===== src/rtl/rv32i_pkg.sv =====
`default_nettype none
// ============================================================================
//  Module      : rv32i_pkg
//  Description : Shared datapath width, reset PC and fetch-entry type.
//  Revision    : 1.0 - initial release
// ============================================================================
package rv32i_pkg;

    localparam int DPW = 32;

    localparam logic [DPW-1:0] RESET_PC_DEFAULT = 32'h0000_0000;

    typedef struct packed {
        logic [DPW-1:0] pc;
        logic [DPW-1:0] instr;
    } fetch_entry_t;

endpackage
`default_nettype wire


===== src/rtl/fetch_unit_queue.sv =====
`default_nettype none
// ============================================================================
//  Module      : fetch_queue
//  Description : Synchronous circular FIFO of fetch entries, registered head.
//  Revision    : 1.0 - initial release
// ============================================================================
module fetch_queue
    import rv32i_pkg::*;
#(
    parameter int DEPTH = 2
) (
    input  logic                     clk,
    input  logic                     rst,
    input  logic                     push,
    input  fetch_entry_t             push_data,
    input  logic                     pop,
    input  logic                     clear,
    output fetch_entry_t             head,
    output logic                     full,
    output logic                     empty,
    output logic [$clog2(DEPTH):0]   count
);

    localparam int AW = $clog2(DEPTH);
    localparam logic [AW:0]   c_one_cnt = (AW+1)'(1);
    localparam logic [AW-1:0] c_one_ptr = AW'(1);
    localparam logic [AW:0]   c_depth   = (AW+1)'(DEPTH);

    fetch_entry_t  r_mem [DEPTH];
    logic [AW-1:0] r_rd_ptr;
    logic [AW-1:0] r_wr_ptr;
    logic [AW:0]   r_count;
    logic          w_do_push;
    logic          w_do_pop;

    assign empty = (r_count == '0);
    assign full  = (r_count == c_depth);
    assign count = r_count;
    assign head  = r_mem[r_rd_ptr];

    // A full queue may accept a push in the same cycle it pops.
    assign w_do_pop  = pop && !empty;
    assign w_do_push = push && (!full || w_do_pop);

    always_ff @(posedge clk) begin
        if (rst || clear) begin
            r_rd_ptr <= '0;
            r_wr_ptr <= '0;
            r_count  <= '0;
        end else begin
            if (w_do_push) r_wr_ptr <= r_wr_ptr + c_one_ptr;
            if (w_do_pop)  r_rd_ptr <= r_rd_ptr + c_one_ptr;
            case ({w_do_push, w_do_pop})
                2'b10:   r_count <= r_count + c_one_cnt;
                2'b01:   r_count <= r_count - c_one_cnt;
                default: r_count <= r_count;
            endcase
        end
    end

    always_ff @(posedge clk) begin
        if (w_do_push && !rst && !clear) begin
            r_mem[r_wr_ptr] <= push_data;
        end
    end

endmodule
`default_nettype wire


===== src/rtl/fetch_unit.sv =====
`default_nettype none
// ============================================================================
//  Module      : fetch_unit
//  Description : rv32i fetch front end: PC, credit-limited imem requests,
//                in-order response queue and redirect/discard handling.
//  Revision    : 1.0 - initial release
// ============================================================================
module fetch_unit
    import rv32i_pkg::*;
#(
    parameter logic [DPW-1:0] RESET_PC = RESET_PC_DEFAULT,
    parameter int             FQ_DEPTH = 2
) (
    input  logic            clk,
    input  logic            rst,
    input  logic            redirect_i,
    input  logic [DPW-1:0]  redirect_pc_i,
    output logic            imem_req_o,
    output logic [DPW-1:0]  imem_addr_o,
    input  logic            imem_gnt_i,
    input  logic            imem_rvalid_i,
    input  logic [DPW-1:0]  imem_rdata_i,
    output logic            instr_valid_o,
    input  logic            instr_ready_i,
    output logic [DPW-1:0]  instrF_o,
    output logic [DPW-1:0]  PCF_o
);

    localparam int CW = $clog2(FQ_DEPTH) + 1;
    localparam logic [CW-1:0]  c_one   = CW'(1);
    localparam logic [CW:0]    c_depth = (CW+1)'(FQ_DEPTH);
    localparam logic [DPW-1:0] c_step  = DPW'(4);

    logic [DPW-1:0] r_pc;
    logic [CW-1:0]  r_outstanding;
    logic [CW-1:0]  r_discard;

    fetch_entry_t   w_pend_push;
    fetch_entry_t   w_pend_head;
    logic           w_pend_full;
    logic           w_pend_empty;
    logic [CW-1:0]  w_pend_count;

    fetch_entry_t   w_iq_push_data;
    fetch_entry_t   w_iq_head;
    logic           w_iq_full;
    logic           w_iq_empty;
    logic [CW-1:0]  w_iq_count;
    logic           w_iq_push;
    logic           w_iq_pop;

    logic [CW:0]    w_credit_sum;
    logic           w_fire;
    logic           w_unused_ok;

    // In-flight requests plus queued instructions never exceed the queue
    // depth, so every response has a guaranteed slot.
    assign w_credit_sum = {1'b0, r_outstanding} + {1'b0, w_iq_count};
    assign imem_req_o   = !rst && !redirect_i && (w_credit_sum < c_depth);
    assign imem_addr_o  = r_pc;
    assign w_fire       = imem_req_o && imem_gnt_i;

    assign w_pend_push    = '{pc: r_pc, instr: '0};
    assign w_iq_push_data = '{pc: w_pend_head.pc, instr: imem_rdata_i};
    assign w_iq_push      = imem_rvalid_i && (r_discard == '0) && !redirect_i;
    assign w_iq_pop       = instr_valid_o && instr_ready_i && !redirect_i;

    assign instr_valid_o = !w_iq_empty;
    assign instrF_o      = w_iq_empty ? '0 : w_iq_head.instr;
    assign PCF_o         = w_iq_empty ? '0 : w_iq_head.pc;

    assign w_unused_ok = &{1'b0, w_pend_count, w_pend_head.instr, redirect_pc_i[1:0]};

    fetch_queue #(
        .DEPTH     (FQ_DEPTH)
    ) u_pend_q (
        .clk       (clk),
        .rst       (rst),
        .push      (w_fire),
        .push_data (w_pend_push),
        .pop       (imem_rvalid_i),
        .clear     (1'b0),
        .head      (w_pend_head),
        .full      (w_pend_full),
        .empty     (w_pend_empty),
        .count     (w_pend_count)
    );

    fetch_queue #(
        .DEPTH     (FQ_DEPTH)
    ) u_instr_q (
        .clk       (clk),
        .rst       (rst),
        .push      (w_iq_push),
        .push_data (w_iq_push_data),
        .pop       (w_iq_pop),
        .clear     (redirect_i),
        .head      (w_iq_head),
        .full      (w_iq_full),
        .empty     (w_iq_empty),
        .count     (w_iq_count)
    );

    always_ff @(posedge clk) begin
        if (rst) begin
            r_pc          <= RESET_PC;
            r_outstanding <= '0;
            r_discard     <= '0;
        end else begin
            case ({w_fire, imem_rvalid_i})
                2'b10:   r_outstanding <= r_outstanding + c_one;
                2'b01:   r_outstanding <= r_outstanding - c_one;
                default: r_outstanding <= r_outstanding;
            endcase

            if (redirect_i) begin
                r_pc <= {redirect_pc_i[DPW-1:2], 2'b00};
                // Whatever is still in flight after this cycle's response is stale.
                r_discard <= imem_rvalid_i ? (r_outstanding - c_one) : r_outstanding;
            end else begin
                if (w_fire) r_pc <= r_pc + c_step;
                if (imem_rvalid_i && (r_discard != '0)) r_discard <= r_discard - c_one;
            end
        end
    end

    always_ff @(posedge clk) begin
        if (!rst) begin
            assert (!(imem_rvalid_i && (r_outstanding == '0) && w_pend_empty));
            assert (!(w_iq_push && w_iq_full && !w_iq_pop && !redirect_i));
            assert (!(w_fire && w_pend_full && !imem_rvalid_i));
        end
    end

endmodule
`default_nettype wire

===== config.mk =====
export PLATFORM = ihp-sg13g2
export DESIGN_NAME = fetch_unit
export DESIGN_NICKNAME = d
export VERILOG_FILES = /design/src/rtl/rv32i_pkg.sv /design/src/rtl/fetch_unit_queue.sv /design/src/rtl/fetch_unit.sv
export SDC_FILE = /design/constraint.sdc
export NUM_CORES = 1
export LEC_CHECK = 0
export BUFFER_PORTS_ARGS = -buffer_cell sg13g2_buf_2
export CORE_ASPECT_RATIO = 1.4
export CORE_MARGIN = 20
export CORE_UTILIZATION = 60
export DETAILED_ROUTE_END_ITERATION = 12
export PLACE_DENSITY_LB_ADDON = 0.08
export SLEW_MARGIN = 30
export SYNTH_ARGS = -nofsm -noshare
export SYNTH_HDL_FRONTEND = slang
export SYNTH_HIERARCHICAL = 1
export SYNTH_SLANG_ARGS = --single-unit

===== constraint.sdc =====
create_clock -name clk -period 2.5 [get_ports clk]
set_clock_uncertainty 0.1 [all_clocks]
set_input_delay 0.5 -clock clk [delete_from_list [all_inputs] [get_ports clk]]
set_output_delay 0.5 -clock clk [all_outputs]
set_load 0.005 [all_outputs]

==> results.toml, run 1 <==
[status]
outcome = "completed"

[cells_and_area]
multi_input_area_mm2 = 0.00845
diodes = 0
final_cell_mix = "mux2_1, dfrbpq_1, tiehi"
drive_gt1_share_pct = 17.1
area_growth_pct = 21.0
final_common_cell = "mux2_1"
regArea_mm2 = 0.0116
layout.cells.non_filler = 1405
num-fill-cells = 1487
stdcell_area_mm2 = 0.0257
nets = 1474

[worst_setup_path]
crit_fanout = 8
slowest_stage = "nor2_1"
endpoint = "PCF_o[28]"
worstPathArrival_ps = 1600
reg2regPathDepth = 7
critPathKind = "flip-flop to primary output"
worstPathRequired_ps = 1900
r2r_end = "u_instr_q/r_mem[1][41]"
crit_path_frequent_cell = "buf_1"
critPathBufInv = 4
crit_cells = 6
critPathCaptureType = "primary output"
start_kind = "flip-flop"
path_delay_family = "buffers and inverters"
critPathMaxStageDelay_ps = 290
crit_start = "u_instr_q/count[0]"
rr_startpoint = "u_instr_q/count[0]"
rrSetupSlack_ps = 410
cp_cell_sequence = "nor2_1 -> buf_1 -> buf_1 -> buf_1 -> nor2b_1 -> buf_2"

[floorplan]
die_h_um = 263
placementRows = 58
die-area_mm2 = 0.0523
ioPinCount = 168
initial_core_util_pct = 61.1
num_tap_cells = 0
die-width_um = 199
core_mm2 = 0.0348

[pwr]
switching_power_uw = 1500
p_comb_share_pct = 7.9
swShare_pct = 15.3
p_seq_share_pct = 59.4
power.density_mw_per_mm2 = 381
clkPwrFrac_pct = 32.7
p_total_uw = 9800
p_leak_uw = 0.743
ir_drop_mv = 3.84
p_int_uw = 8300

[sta]
worst_pin_slew_ps = 598
report.final.hold_viol_count = 0
rsz0062_at_grt = "false"
fmax_mhz = 455
slew_headroom_pct = 76.2
min_period_ps = 2200
final_max_slew_viol_count = 0
fin_ws_ps = 305
finalSetupViolCount = 0
post-route-period-util_pct = 87.8
setup_tns_ps = 0
drv_fanout = 0

[global_routing]
grt_use_total_pct = 9.22
grt_pass1_wl_mm = 55.7
antenna_found_initial = 0
grt_pass1_vias = 8126
grt_max_degree = 9
grt_overflow = 0

[cts]
clock-sinks = 236
cts-htree-levels = 3
clockBufferDepth = 3
cts_resized = 0
cts_buffers = 39
cts_hold_buf = 0
cts_tree = "done"
clk_latency_ps = 280
root_buffer = "buf_8"
cts_setup_buffers = 0
clk_pin_slew_ps = 30

[synthesis]
yosys_warnings = 5
synthCells = 928
synth.avg_cell_area_um2 = 22.9
syn_area_mm2 = 0.0213

[routing]
viasPerCell = 5.34
dr_total_vias = 7498
drt_first_pass_iters = 4
drc = 0
drt_iter0_drc = 271
detail-route-antenna-nets = 0
wl_per_cell_um = 25.9
wl_mm = 36.3

[place]
dpl-instance-area_mm2 = 0.0241
place_congestion = 0.537
place_hpwl_mm = 28.2
dp.cells = 1363
portBuffers = 163
dp_slack_ps = 109

[run]
max-cap-violations = 0

[min_path]
hold_path.class = "flip-flop to flip-flop"
[flip-flops by register name, indices dropped and copies added, names as in the netlist, named ones only]
register            cells
imem_addr_o            30
r_discard               2
r_outstanding           2
u_instr_q/count         2
u_instr_q/r_mem       128
u_instr_q/r_rd_ptr      1
u_instr_q/r_wr_ptr      1
u_pend_q/count          2
u_pend_q/r_mem         64
u_pend_q/r_rd_ptr       1
u_pend_q/r_wr_ptr       1
[routing by layer]
| metal | wire (µm) | vias to the layer above | track usage, % |
|---|---|---|---|
| Metal1 | - | 4160 | - |
| Metal2 | 19800 | 3246 | 23.2 |
| Metal3 | 16100 | 92 | 14.5 |
| Metal4 | 427 | 0 | 0.101 |
| Metal5 | 0 | - | 0 |
[area by class of cell]
class                      count  share of cell area [%]
sequential                   236                    44.9
multi-input combinational    614                    32.8
timing repair buffer         256                    8.54
tie                          246                    6.94
clock buffer                  41                    6.46
inverter                      11                   0.254
clock inverter                 1                  0.0423
[worst reg2reg max path: stages, from the launching register on]
cell	delay (ps)
dfrbpq_1	260
nor2_1	180
nor3_1	310
o21ai_1	170
nor2_1	300
buf_2	240
buf_1	210
mux2_1	200
[worst min-delay path by stage]
stage,from,end,slack [ps],depth (start not counted)
floorplan,u_pend_q/r_mem[0][32],u_pend_q/r_mem[0][32],200,1
global placement,u_pend_q/r_mem[1][40],u_pend_q/r_mem[1][40],210,1
detailed placement,u_instr_q/r_mem[0][60],u_instr_q/r_mem[0][60],210,1
CTS,u_pend_q/r_mem[1][57],u_pend_q/r_mem[1][57],220,1
global route,u_instr_q/r_mem[1][33],u_instr_q/r_mem[1][33],220,1
finish,u_instr_q/r_mem[0][45],u_instr_q/r_mem[0][45],210,1
[power groups by stage]
stage,combinational (µW),clock [µW],sequential [µW]
floorplan,626,0,5800
global placement,755,0,5850
detailed placement,772,0,5870
CTS,778,3240,5830
global route,852,3370,5850
finish,779,3200,5820
[metrics by stage]
step	hold WS [ps]	utilization [%]
finish	213	73.9
global route	223	73.9
CTS	217	73.9
detailed placement	209	69.1
global placement	208	69.1
floorplan	199	-
No activity file was read; power rests on OpenSTA's default activity.
==> run 2: changes to the inputs <==
CAP_MARGIN = 10   (was default)
CORE_ASPECT_RATIO = default   (was 1.4)
CORE_UTILIZATION = 54   (was 60)
clock period = 1.97 ns   (was 2.5 ns; I/O delays follow)
==> run 2 against run 1 <==
Critical path depth is the same. Wire length shrank 1.1%. Worst hold slack lost 34 ps. Critical endpoint is now instrF_o[4]. Highest routed layer unchanged.
==> results.toml, run 2 (synthesized netlist as in run 1, its figures left out) <==
[status]
outcome = "completed"

[worst_setup_path]
reg2regPathDepth = 5
worstPathRequired_ps = 1480
slowest_stage = "dfrbpq_1"
crit_path_frequent_cell = "buf_1"
critPathKind = "flip-flop to primary output"
worstPathArrival_ps = 1300
critPathCaptureType = "primary output"
cp_cell_sequence = "nor2_1 -> buf_4 -> buf_1 -> buf_1 -> nor2b_1 -> buf_2"
rr_startpoint = "imem_addr_o[3]"
path_delay_family = "buffers and inverters"
crit_fanout = 8
rrSetupSlack_ps = 210
critPathBufInv = 4
r2r_end = "imem_addr_o[12]"
start_kind = "flip-flop"
critPathMaxStageDelay_ps = 240

[global_routing]
metal2_usage_pct = 20.3
grt_use_metal3_pct = 13.7
grt_overflow = 0
busiest_layer = "Metal2"
grt_pass1_wl_mm = 55.6
grt_pass1_vias = 8105
use_metal4_pct = 0.0608
antenna_found_initial = 0
grt_max_degree = 9
grt_use_total_pct = 8.35

[floorplan]
die-area_mm2 = 0.0569
num_tap_cells = 0
placementRows = 51
ioPinCount = 168
die-width_um = 238
die_h_um = 238
core_mm2 = 0.0382
initial_core_util_pct = 55.7

[pwr]
ir_drop_mv = 10.3
power.density_mw_per_mm2 = 480
p_total_uw = 12400
p_leak_uw = 0.936

[min_path]
worstHoldStart = "redirect_pc_i[11]"
hold_path.class = "input port to flip-flop"
min_path_cells = 3
min_to = "imem_addr_o[11]"

[routing]
detail-route-antenna-nets = 0
wl_per_cell_um = 25.5
viasPerCell = 5.28
dr_total_vias = 7449
drt_first_pass_iters = 4
drc = 0
wl_mm = 36.0
drt_iter0_drc = 307

[cts]
clk_latency_ps = 290
cts_buffers = 39
cts-htree-levels = 3
cts_tree = "done"
root_buffer = "buf_8"
clockBufferDepth = 3
cts_setup_buffers = 0
clock-sinks = 236
clk_pin_slew_ps = 20

[place]
dp_slack_ps = 91.5
place_congestion = 0.568
portBuffers = 163
place_hpwl_mm = 28.0

[sta]
rsz0062_at_grt = "false"
setup_tns_ps = 0
post-route-period-util_pct = 91.0
worst_pin_slew_ps = 385
fmax_mhz = 558
report.final.hold_viol_count = 0
fin_ws_ps = 178
finalSetupViolCount = 0
final_max_slew_viol_count = 0
drv_fanout = 0
slew_headroom_pct = 84.6
min_period_ps = 1790

[cells_and_area]
diodes = 0
area_growth_pct = 22.0
largest_reg_flops = 128
regMostFlops = "u_instr_q/r_mem"
final_cell_mix = "mux2_1, tiehi, dfrbpq_1"
final_common_cell = "mux2_1"
nets = 1481
drive_gt1_share_pct = 18.1

[run]
max-cap-violations = 0
## run 2: changes by cell type in the layout (fill, tap and decap cells not counted), sizes merged
cell	previous run	this run
buf	297	304
## run 2: metrics by stage
step | instances | utilization (%) | hold slack [ps] | area [µm²]
6_report | 1412 | 67.9 | 179 | 25900
5_1_grt | 1412 | 67.9 | 149 | 25900
4_1_cts | 1412 | 67.9 | 151 | 25900
3_5_place_dp | 1370 | 63.5 | 210 | 24300
2_1_floorplan | 1170 | - | 199 | 23000
3_3_place_gp | 1370 | 63.5 | 208 | 24300
## run 2: timing repair
action                                  4_1_cts  5_1_grt
hold buffers                                  0        0
endpoints found under the setup margin        0       18
endpoints found under the hold margin         0        0
resized for setup                             0        4
## run 2: power breakdown
part,switching [µW],internal (µW)
clock network,1360,2690
logic,345,659
registers,192,7190
## run 2: cell type report
type | count | area, µm²
fillers | 1794 | 12300
flip-flops and latches | 236 | 11600
multi-input cells | 614 | 8450
repair buffers | 263 | 2400
tie cells | 246 | 1790
clock buffers | 41 | 1660
inverters | 11 | 65.3
clock inverters | 1 | 10.9
## run 2: routing by layer
metal | routed length [µm] | share of wire [%]
Metal4 | 619 | 1.7
Metal2 | 19100 | 53
Metal3 | 16300 | 45
Metal5 | 0 | 0
## run 2: tightest hold or removal path, delay by kind of cell
| kind | cells | cell delay, ps |
|---|---|---|
| compound gates | 1 | 50 |
| simple gates | 1 | 30 |
| buf+inv | 1 | 60 |
## run 2: worst max-delay path by stage
stage | from | to | slack, ps | cells after the start
after floorplan | redirect_i | u_pend_q/r_mem[0][55] | 2 | 12
after global placement | redirect_i | u_instr_q/r_mem[0][4] | 100 | 9
after detailed placement | redirect_i | u_pend_q/r_mem[1][37] | 90 | 9
after CTS | u_instr_q/count[0] | PCF_o[30] | 40 | 6
after global routing | u_instr_q/count[0] | instrF_o[9] | 7 | 6
final | u_instr_q/count[0] | instrF_o[4] | 180 | 6
==> run 3: changes to the inputs <==
CORE_UTILIZATION = 60   (was 54)
clock period = 1.78 ns   (was 1.97 ns; I/O delays follow)
==> run 3 against run 2 <==
Combinational power up 14%. Non-clock buffer count up 12. Via count up 1.3%. Sequential power up 11%. Power up 11%. Critical path depth unchanged. Cell area up 1.3%. Wire length up 1.5%. Worst hold slack worse by 36 ps. Utilization up 7.7 points. Critical endpoint is now PCF_o[14]. Sequential share of layout area down 0.58 points. Global-route usage up 0.91 points.
==> results.toml, run 3 (synthesized netlist as in run 1, its figures left out) <==
[cells_and_area]
diodes = 0
drive_gt1_share_pct = 19.2
nets = 1493
largest_reg_flops = 128
regMostFlops = "u_instr_q/r_mem"
final_cell_mix = "mux2_1, tiehi, dfrbpq_1"
stdcell_area_mm2 = 0.0263
area_growth_pct = 23.6
layout.cells.non_filler = 1424
final_common_cell = "mux2_1"
final_util_pct = 75.6

[sta]
min_period_ps = 1660
report.final.hold_viol_count = 0
worst_pin_slew_ps = 309
final_max_slew_viol_count = 0
finalSetupViolCount = 0
slew_headroom_pct = 87.7
post-route-period-util_pct = 93.4
fmax_mhz = 601
fin_ws_ps = 117
drv_fanout = 0

[cts]
cts_hold_buf = 0
cts_tree = "done"
clk_pin_slew_ps = 20
clockBufferDepth = 3
clock-sinks = 236
cts-htree-levels = 3
root_buffer = "buf_8"
cts_setup_buffers = 0
cts_buffers = 39
clk_latency_ps = 290

[worst_setup_path]
crit_fanout = 8
start_kind = "flip-flop"
crit_path_frequent_cell = "buf_2"
path_delay_family = "buffers and inverters"
cp_cell_sequence = "nor2_2 -> buf_4 -> buf_2 -> buf_2 -> nor2b_1 -> buf_2"
critPathMaxStageDelay_ps = 240
critPathCaptureType = "primary output"
worstPathRequired_ps = 1320
critPathKind = "flip-flop to primary output"
worstPathArrival_ps = 1210
slowest_stage = "dfrbpq_1"
critPathBufInv = 4

[floorplan]
die_h_um = 228
die-area_mm2 = 0.0521
die-width_um = 228
num_tap_cells = 0
initial_core_util_pct = 61.2
placementRows = 49
ioPinCount = 168
core_mm2 = 0.0348

[min_path]
hold_path.class = "input port to flip-flop"

[place]
portBuffers = 163
dp.cells = 1382
place_hpwl_mm = 28.4
dp_slack_ps = -23.1
dpl-instance-area_mm2 = 0.0246
place_congestion = 0.516

[routing]
drt_iter0_drc = 389
viasPerCell = 5.30
wl_per_cell_um = 25.6
wl_mm = 36.5
drc = 0
dr_total_vias = 7543
detail-route-antenna-nets = 0
drt_first_pass_iters = 4

[global_routing]
grt_use_total_pct = 9.26
grt_max_degree = 9
grt_overflow = 0
grt_pass1_vias = 8043
grt_pass1_wl_mm = 56.2
antenna_found_initial = 0

[pwr]
ir_drop_mv = 11.8
p_total_uw = 13800
power.density_mw_per_mm2 = 526
p_leak_uw = 0.721

[run]
max-cap-violations = 0

[status]
outcome = "completed"
-- run 3: worst register-to-register path, delay by kind of cell, from the launching register on --
family / cells / stage delay, ps
and+or+nand+nor: 3 / 870
DFF: 1 / 250
muxes: 1 / 200
AOI/OAI and AO/OA: 1 / 70
-- run 3: stage by stage --
step / hold WS [ps] / TNS, ps
after floorplan: 199 / -632
after CTS: 121 / 0
after global routing: 122 / -20.6
final: 143 / 0
after detailed placement: 210 / -74.4
after global placement: 208 / -5.42
-- run 3: final cells by class --
class                   count  area, µm²
clock buffers              41       1660
clock inverters             1       10.9
fillers                  1431       8480
inverters                  11       72.6
multi-input cells         614       8470
flip-flops and latches    236      11600
tie cells                 246       1790
repair buffers            275       2720
-- run 3: report_power, final --
part	switching, µW	internal (µW)
Clock	1520	2980
Combinational	399	743
Sequential	210	7950
-- run 3: final timing paths --
| check | from | endpoint | slack (ps) | depth (start not counted) |
|---|---|---|---|---|
| max | u_instr_q/count[0] | PCF_o[14] | 120 | 6 |
| min | redirect_pc_i[26] | imem_addr_o[26] | 140 | 3 |
| max reg2reg | imem_addr_o[12] | imem_addr_o[30] | 170 | 5 |
| min reg2reg | u_instr_q/r_mem[0][22] | u_instr_q/r_mem[0][22] | 210 | 1 |
-- run 3: routing by layer --
metal   GRT usage, %  wire [µm]  part of all wire, %
Metal5             0          0                    0
Metal4         0.110        695                  1.9
Metal3          14.3      15700                   43
Metal2          23.6      20100                   55
-- run 3: repair_timing --
action | in CTS | in global routing
gates resized for setup | 6 | 4
cloned | 0 | 0
setup endpoints to repair | 45 | 42
